<file path="src/rtl/fir_decim_fifo.sv">
// Decimator plus first-word-fall-through FIFO for the FIR output stream, with a sticky overflow flag.
// Define FIR_DECIM_AVG_EN to push a boxcar average of each group instead of its first sample.
module fir_decim_fifo #(
  parameter int DWIDTH = 16,
  parameter int DECIM  = 4,
  parameter int DEPTH  = 8
) (
  input  logic                       clk,
  input  logic                       arst,
  input  logic                       in_valid,
  input  logic signed [DWIDTH-1:0]   in_data,
  output logic                       out_valid,
  input  logic                       out_ready,
  output logic signed [DWIDTH-1:0]   out_data,
  output logic [$clog2(DEPTH):0]     fill_level,
  output logic                       overflow,
  input  logic                       ovf_clear
);

  localparam int SH = (DECIM > 1) ? $clog2(DECIM) : 0;
  localparam int PW = (DECIM > 1) ? $clog2(DECIM) : 1;
  localparam int AW = $clog2(DEPTH);
  localparam int CW = AW + 1;

  logic [PW-1:0]              phase_r;
  logic [AW-1:0]              wr_ptr_r;
  logic [AW-1:0]              rd_ptr_r;
  logic [CW-1:0]              count_r;
  logic                       overflow_r;
  logic signed [DWIDTH-1:0]   mem_r [DEPTH];

  logic                       keep_s;
  logic signed [DWIDTH-1:0]   push_data_s;
  logic                       pop_s;
  logic                       push_ok_s;
  logic                       drop_s;

`ifdef FIR_DECIM_AVG_EN
  localparam int ACCW = DWIDTH + SH;
  logic signed [ACCW-1:0] acc_r;
  logic signed [ACCW-1:0] sum_s;
  logic signed [ACCW-1:0] avg_s;

  // Group sum including the current sample; arithmetic shift floors toward minus infinity.
  always_comb begin
    sum_s       = acc_r + ACCW'(in_data);
    avg_s       = sum_s >>> SH;
    push_data_s = avg_s[DWIDTH-1:0];
    if (in_valid && (phase_r == PW'(DECIM - 1))) begin
      keep_s = 1'b1;
    end else begin
      keep_s = 1'b0;
    end
  end

  // Accumulator restarts on the first sample of each group.
  always_ff @(posedge clk) begin
    if (arst) begin
      acc_r <= '0;
    end else if (in_valid) begin
      if (phase_r == PW'(0)) begin
        acc_r <= ACCW'(in_data);
      end else begin
        acc_r <= sum_s;
      end
    end
  end
`else
  // Keep only the first sample of each decimation group.
  always_comb begin
    push_data_s = in_data;
    if (in_valid && (phase_r == PW'(0))) begin
      keep_s = 1'b1;
    end else begin
      keep_s = 1'b0;
    end
  end
`endif

  // Handshake decode: a full FIFO still accepts a push when the head leaves in the same cycle.
  always_comb begin
    pop_s = (count_r != CW'(0)) && out_ready;
    if (keep_s && ((count_r < CW'(DEPTH)) || pop_s)) begin
      push_ok_s = 1'b1;
    end else begin
      push_ok_s = 1'b0;
    end
    drop_s = keep_s && !push_ok_s;
  end

  // Phase counter advances on accepted input samples only.
  always_ff @(posedge clk) begin
    if (arst) begin
      phase_r <= '0;
    end else if (in_valid) begin
      if (phase_r == PW'(DECIM - 1)) begin
        phase_r <= '0;
      end else begin
        phase_r <= phase_r + PW'(1);
      end
    end
  end

  // Pointers and occupancy; pointers wrap naturally since DEPTH is a power of 2.
  always_ff @(posedge clk) begin
    if (arst) begin
      wr_ptr_r <= '0;
      rd_ptr_r <= '0;
      count_r  <= '0;
    end else begin
      if (push_ok_s) begin
        wr_ptr_r <= wr_ptr_r + AW'(1);
      end
      if (pop_s) begin
        rd_ptr_r <= rd_ptr_r + AW'(1);
      end
      case ({push_ok_s, pop_s})
        2'b10:   count_r <= count_r + CW'(1);
        2'b01:   count_r <= count_r - CW'(1);
        default: count_r <= count_r;
      endcase
    end
  end

  // Sample storage; contents are unobservable while empty, so no reset.
  always_ff @(posedge clk) begin
    if (push_ok_s) begin
      mem_r[wr_ptr_r] <= push_data_s;
    end
  end

  // Sticky overflow: a new drop beats a simultaneous clear.
  always_ff @(posedge clk) begin
    if (arst) begin
      overflow_r <= 1'b0;
    end else if (drop_s) begin
      overflow_r <= 1'b1;
    end else if (ovf_clear) begin
      overflow_r <= 1'b0;
    end else begin
      overflow_r <= overflow_r;
    end
  end

  // Head-of-FIFO presentation, forced to zero while empty.
  always_comb begin
    if (count_r != CW'(0)) begin
      out_data = mem_r[rd_ptr_r];
    end else begin
      out_data = '0;
    end
  end

  assign out_valid  = (count_r != CW'(0));
  assign fill_level = count_r;
  assign overflow   = overflow_r;

endmodule

</file>
<file path="config.mk">
export PLATFORM = ihp-sg13g2
export DESIGN_NAME = fir_decim_fifo
export DESIGN_NICKNAME = d
export VERILOG_FILES = /design/src/rtl/fir_decim_fifo.sv
export SDC_FILE = /design/constraint.sdc
export NUM_CORES = 1
export LEC_CHECK = 0
export BUFFER_PORTS_ARGS = -buffer_cell sg13g2_buf_1
export CELL_PAD_IN_SITES_DETAIL_PLACEMENT = 2
export CELL_PAD_IN_SITES_GLOBAL_PLACEMENT = 2
export CORE_UTILIZATION = 25
export CTS_BUF_LIST = sg13g2_buf_8 sg13g2_buf_16
export DETAILED_ROUTE_END_ITERATION = 10
export PLACE_DENSITY_LB_ADDON = 0.05
export REMOVE_ABC_BUFFERS = 1
export SETUP_SLACK_MARGIN = 0.1
export SLEW_MARGIN = 20
export SYNTH_ARGS = -nofsm -noshare
export SYNTH_HDL_FRONTEND = slang
export SYNTH_SLANG_ARGS = --single-unit
export TNS_END_PERCENT = 100
</file>
<file path="constraint.sdc">
create_clock -name clk -period 2.8 [get_ports clk]
set_input_delay 0.14 -clock clk [delete_from_list [all_inputs] [get_ports clk]]
set_output_delay 0.14 -clock clk [all_outputs]
set_load 0.02 [all_outputs]
</file>
==> run summary, run 1 <==
Max Clock Skew - 2.648 ps
Worst VDD drop - 7.640 mV
# clock sinks - 144
Top cell by count, worst path - buf_1
worst-margin pin slew - 520.5 ps
crit path max-delay cell type - dfrbpq_1
Post-Synthesis Cells - 487
Reg2Reg Depth - 6
Max Fclk - 495.2 MHz
clock latency on the worst-skew pair - 370 ps
total grt overflow - 0
main flop type after synthesis - dfrbpq_1
# hold bufs at CTS - 2
startpoint types - flop
Yosys top cell area share - 56.45%
Comb power frac - 11.8%
gp weighted congestion - 0.4592
clock slew at the register clock pins of the worst setup and hold paths - 30 ps
DIE WIDTH - 258.6 um
IO Port Bufs - 42
initial core utilization - 25.54%
Max clock buf depth - 3
Hold Fails Final Rpt - 0
initial DRC count - 146
row cnt - 58
antenna diode count - 0
WP data required - 2660 ps
Seq/Total Area, Yosys - 56.45%
Net Sw Frac - 18.80%
setup TNS - 0 ps
layout net count - 730
Clk network pwr share - 36.6%
residual DRC count - 0
final WL - 25.08 mm
minimum clock period - 2019 ps
Data arrival, critical path - 1880 ps
vias in the first global route - 4845
CTS tree - done
DRT Pass-1 Iters - 3
cell taking the most area after synthesis - dfrbpq_1
H-tree depth - 5
drt via density - 5.589
DR WL Metal4 - 0 um
root buf cell - buf_8
Final Max Tran Viols - 0
Crit Path Class - reg2out
hold path cells - 2
via count - 4041
CP Max Fanout - 7
Yosys Warn Count - 1
Slew HR - 79.24%
Final Instance Area - 15030 sq um
Worst path max stage delay - 370 ps
max-fanout violation count - 1
Metal3 wire length - 11.95 mm
Sequential Power Share - 51.6%
Total Routing Usage GR - 5.181%
Net Sw Power - 1.269 mW
status - complete, but fails checks
I/O pins - 43
Die Y - 258.6 um
synthesis-stage register bit count - 144
per-cell routed wire length - 34.69 um
crit end category - output pin
MaxCap Viol Count - 0
area of the die - 66860 sq um
Pleak - 2191 nW
Post-DP Area - 13410 sq um
Core ar. - 48930 sq um
largest net degree at the start of global routing - 17
# setup viols final - 0
syn_area_per_cell - 25.66 sq um
synth top area cells - dfrbpq_1 56%, mux2_1 19%, mux4_1 9.8%
tap cell count - 0
detailed placement HPWL - 17.92 mm
Area Growth Syn to Fin - 20.31%
Pint - 5.478 mW
failing checks - max-fanout violations
Tcrit/Tclk final - 72.12%
cell with the most instances after synthesis - dfrbpq_1
Pwr Density - 448.9 nW/um^2
Cell Area, Synth - 12500 sq um
unrepaired setup endpoints after global routing - no
Hold Path Class - in2reg
CTS-repair resized insts - 0
CTS Buf Count - 49
Metal2 wire length - 13.13 mm
ANT nets after route - 0
global-route wire length before repair - 37.90 mm
share of layout cells above drive strength 1 - 7.884%
Synth top cells by count - 144 x dfrbpq_1, 129 x mux2_1, 32 x mux4_1
count of cell types in the netlist - 32
setup bufs post-CTS - 0
antenna violations before repair - 0
CP cell instances - buf_2 -> buf_1 -> mux4_1 -> nand2b_1 -> a21oi_1 -> buf_1
worst paths after layout:
path	startpoint	endpoint	slack [ps]
min	out_ready	fill_level[3]	50
max	flop	out_data[9]	780
max reg2reg	phase_r[1]	mem_r[2][7]	1060
min reg2reg	mem_r[3][13]	mem_r[3][13]	320
metrics by stage:
stage / power (mW) / setup slack (ps) / cells / hold slack (ps) / utilization [%]
floorplan: 4.053 / 990.0 / 575 / 195.8 / -
global placement: 4.315 / 951.8 / 656 / 308.6 / 27.40
detailed placement: 4.325 / 946.8 / 656 / 311.5 / 27.40
CTS: 6.842 / 697.3 / 723 / 27.77 / 30.72
global route: 7.048 / 624.9 / 723 / 60.84 / 30.72
finish: 6.749 / 780.8 / 723 / 52.57 / 30.72
layout by cell type, fill, tap and decap left out, drive strengths merged, types with 6 or more instances in the layout:
| cell | n |
|---|---|
| mux4 | 32 |
| buf | 130 |
| nand2 | 22 |
| dfrbpq | 144 |
| nand3 | 10 |
| inv | 21 |
| mux2 | 129 |
| nor2 | 19 |
| nand2b | 19 |
| xor2 | 6 |
| tiehi | 144 |
| a21oi | 19 |
final cells by class:
type                       instances  area [sq um]
clock inverter                    16         87.09
timing repair buffer              83         631.4
multi-input combinational        282          4683
fill                            3252         33900
inverter                           5         29.03
clock buffer                      49          1504
tie                              144          1045
sequential                       144          7054
metal layers:
layer   share of wire (%)  track usage, %
Metal5                  0               0
Metal2                 52           11.94
Metal4                  0               0
Metal3                 48           9.025
flip-flops by register name, summed over array words and instances, names as in the netlist, named ones only:
name,cells
fill_level,4
mem_r,128
overflow,1
phase_r,2
rd_ptr_r,3
wr_ptr_r,3
cell families (layout without fill, tap and decap cells):
family,after synthesis,count (layout),synth area share [%]
other cells,1,144,0.05808
flops,144,144,56.45
xor+xnor,9,9,1.045
mux,161,161,28.49
simple gates,84,84,5.750
buf+inv,60,153,6.011
compound gates,28,28,2.192
worst max-delay path: cells and delay by family (launching register included):
family / cells / cell delay (ps)
AND/OR/NAND/NOR: 1 / 40
multiplexers: 1 / 300
AO/OA/AOI/OAI: 1 / 100
flip-flops: 1 / 370
buffers and inverters: 3 / 700
power groups by stage:
stage	sequential (mW)	clock (mW)	combinational, mW
after floorplan	3.47	0	0.582
after global placement	3.51	0	0.805
after detailed placement	3.51	0	0.811
after CTS	3.49	2.53	0.821
after global routing	3.52	2.63	0.894
final	3.48	2.47	0.794
No activity file was read; power rests on OpenSTA's default activity.
==> inputs of run 2 (changes only) <==
- clock period: 2.8 -> 1.95 ns (I/O delays scaled with it)
==> run 2 against run 1 <==
Net effect: the run still ends with max-fanout violations unresolved; sequential power grew 44%; flip-flop and latch count is the same; clock power grew 45%; clock skew grew 1.4 ps; clock-buffer cell count is the same.
==> run summary, run 2 (synthesized netlist as in run 1, its figures left out) <==
Metal2 wire length - 13.26 mm
global-route wire length before repair - 37.56 mm
CP top delay family - buffers and inverters
Pleak - 2182 nW
Crit Path Class - reg2out
worst-margin pin slew - 380.3 ps
unrepaired setup endpoints after global routing - no
initial DRC count - 130
area of the die - 66860 sq um
most frequent cells in the layout - 144 x dfrbpq_1, 144 x tiehi, 129 x mux2_1, 83 x buf_1, 36 x buf_8
Reg2Reg Depth - 6
Pwr Density - 641.1 nW/um^2
antenna diode count - 0
max reg flops - 128
CTS tree - done
detailed placement HPWL - 17.87 mm
final setup margin - 322.7 ps
Cells after DPL - 665
ANT nets after route - 0
critical path buffer and inverter count - 3
FF-to-FF End - mem_r[5][8]
hold path start - in_data[2]
Data arrival, critical path - 1530 ps
startpoint types - flop
Finished Layout Cells - 738
DR WL Metal4 - 41 um
drt via density - 5.509
MaxCap Viol Count - 0
Post-DP Area - 13510 sq um
# setup viols final - 0
Max Clock Skew - 4.089 ps
Metal3 wire length - 11.82 mm
row cnt - 58
Hold Path Class - in2reg
Final Max Tran Viols - 0
DIE WIDTH - 258.6 um
Total Routing Usage GR - 5.153%
root buf cell - buf_8
share of layout cells above drive strength 1 - 8.537%
worst hold slack - 32.10 ps
CTS Buf Count - 49
failing checks - max-fanout violations
Most flops, register - mem_r
tap cell count - 0
Core ar. - 48930 sq um
Max clock buf depth - 3
minimum clock period - 1627 ps
DP Worst Slack - 361.9 ps
largest net degree at the start of global routing - 17
I/O pins - 43
Worst VDD drop - 16.40 mV
antenna violations before repair - 0
Slew HR - 84.83%
# clock sinks - 144
status - complete, but fails checks
initial core utilization - 25.54%
clock latency on the worst-skew pair - 370 ps
via count - 4066
Max Fclk - 614.5 MHz
Die Y - 258.6 um
WP data required - 1850 ps
hold path cells - 2
gp weighted congestion - 0.4600
CTS-repair resized insts - 0
Area Growth Syn to Fin - 21.87%
H-tree depth - 5
Hold Fails Final Rpt - 0
vias in the first global route - 4800
per-cell routed wire length - 34.04 um
residual DRC count - 0
total grt overflow - 0
Tcrit/Tclk final - 83.45%
Top cell by count, worst path - buf_1
RR Startpoint - phase_r[1]
IO Port Bufs - 42
R2R setup slack - 410 ps
Worst path max stage delay - 290 ps
Final Instance Area - 15230 sq um
setup TNS - 0 ps
final WL - 25.12 mm
CP Max Fanout - 8
layout net count - 745
crit end category - output pin
CP cell instances - buf_8 -> buf_1 -> mux4_1 -> nand2_1 -> a21oi_1 -> buf_1
DRT Pass-1 Iters - 3
crit path max-delay cell type - mux4_1
clock slew at the register clock pins of the worst setup and hold paths - 30 ps
Hold Path End - mem_r[0][2]
max-fanout violation count - 1
## run 2: per-layer routing
layer / vias up / track usage [%] / share of wire [%]
Metal5: - / 0 / 0
Metal2: 1838 / 12.02 / 53
Metal1: 2226 / - / -
Metal4: 0 / 0 / 0.16
Metal3: 2 / 8.860 / 47
## run 2: worst max path at each step
| stage | cells past startpoint | to | slack (ps) | startpoint |
|---|---|---|---|---|
| final | 6 | out_data[6] | 320 | flop |
| after global routing | 6 | out_data[6] | 160 | flop |
| after CTS | 5 | out_data[13] | 170 | fill_level[0] |
| after detailed placement | 6 | mem_r[5][15] | 360 | phase_r[1] |
| after global placement | 6 | mem_r[5][15] | 360 | phase_r[1] |
| after floorplan | 5 | mem_r[5][0] | 140 | fill_level[3] |
## run 2: repair_timing
item | in CTS | in global routing
setup endpoints to repair | 0 | 1
setup buffers | 0 | 2
hold buffers | 6 | 0
hold endpoints to repair | 7 | 0
## run 2: cell type report
type | count | area [sq um]
repair buffers | 98 | 825.6
clock inverters | 16 | 87.09
multi-input cells | 282 | 4683
inverters | 5 | 29.03
flip-flops and latches | 144 | 7054
clock buffers | 49 | 1504
fillers | 3246 | 33710
tie cells | 144 | 1045
## run 2: power breakdown
part	switching, mW	internal (mW)
clock	1.11	2.46
sequential	0.218	4.78
combinational	0.535	0.661
## run 2: per-stage QoR
step	power [mW]	utilization, %
finish	9.763	31.12
global placement	6.215	27.60
floorplan	5.819	-
global route	10.17	31.12
detailed placement	6.232	27.60
CTS	9.860	31.06
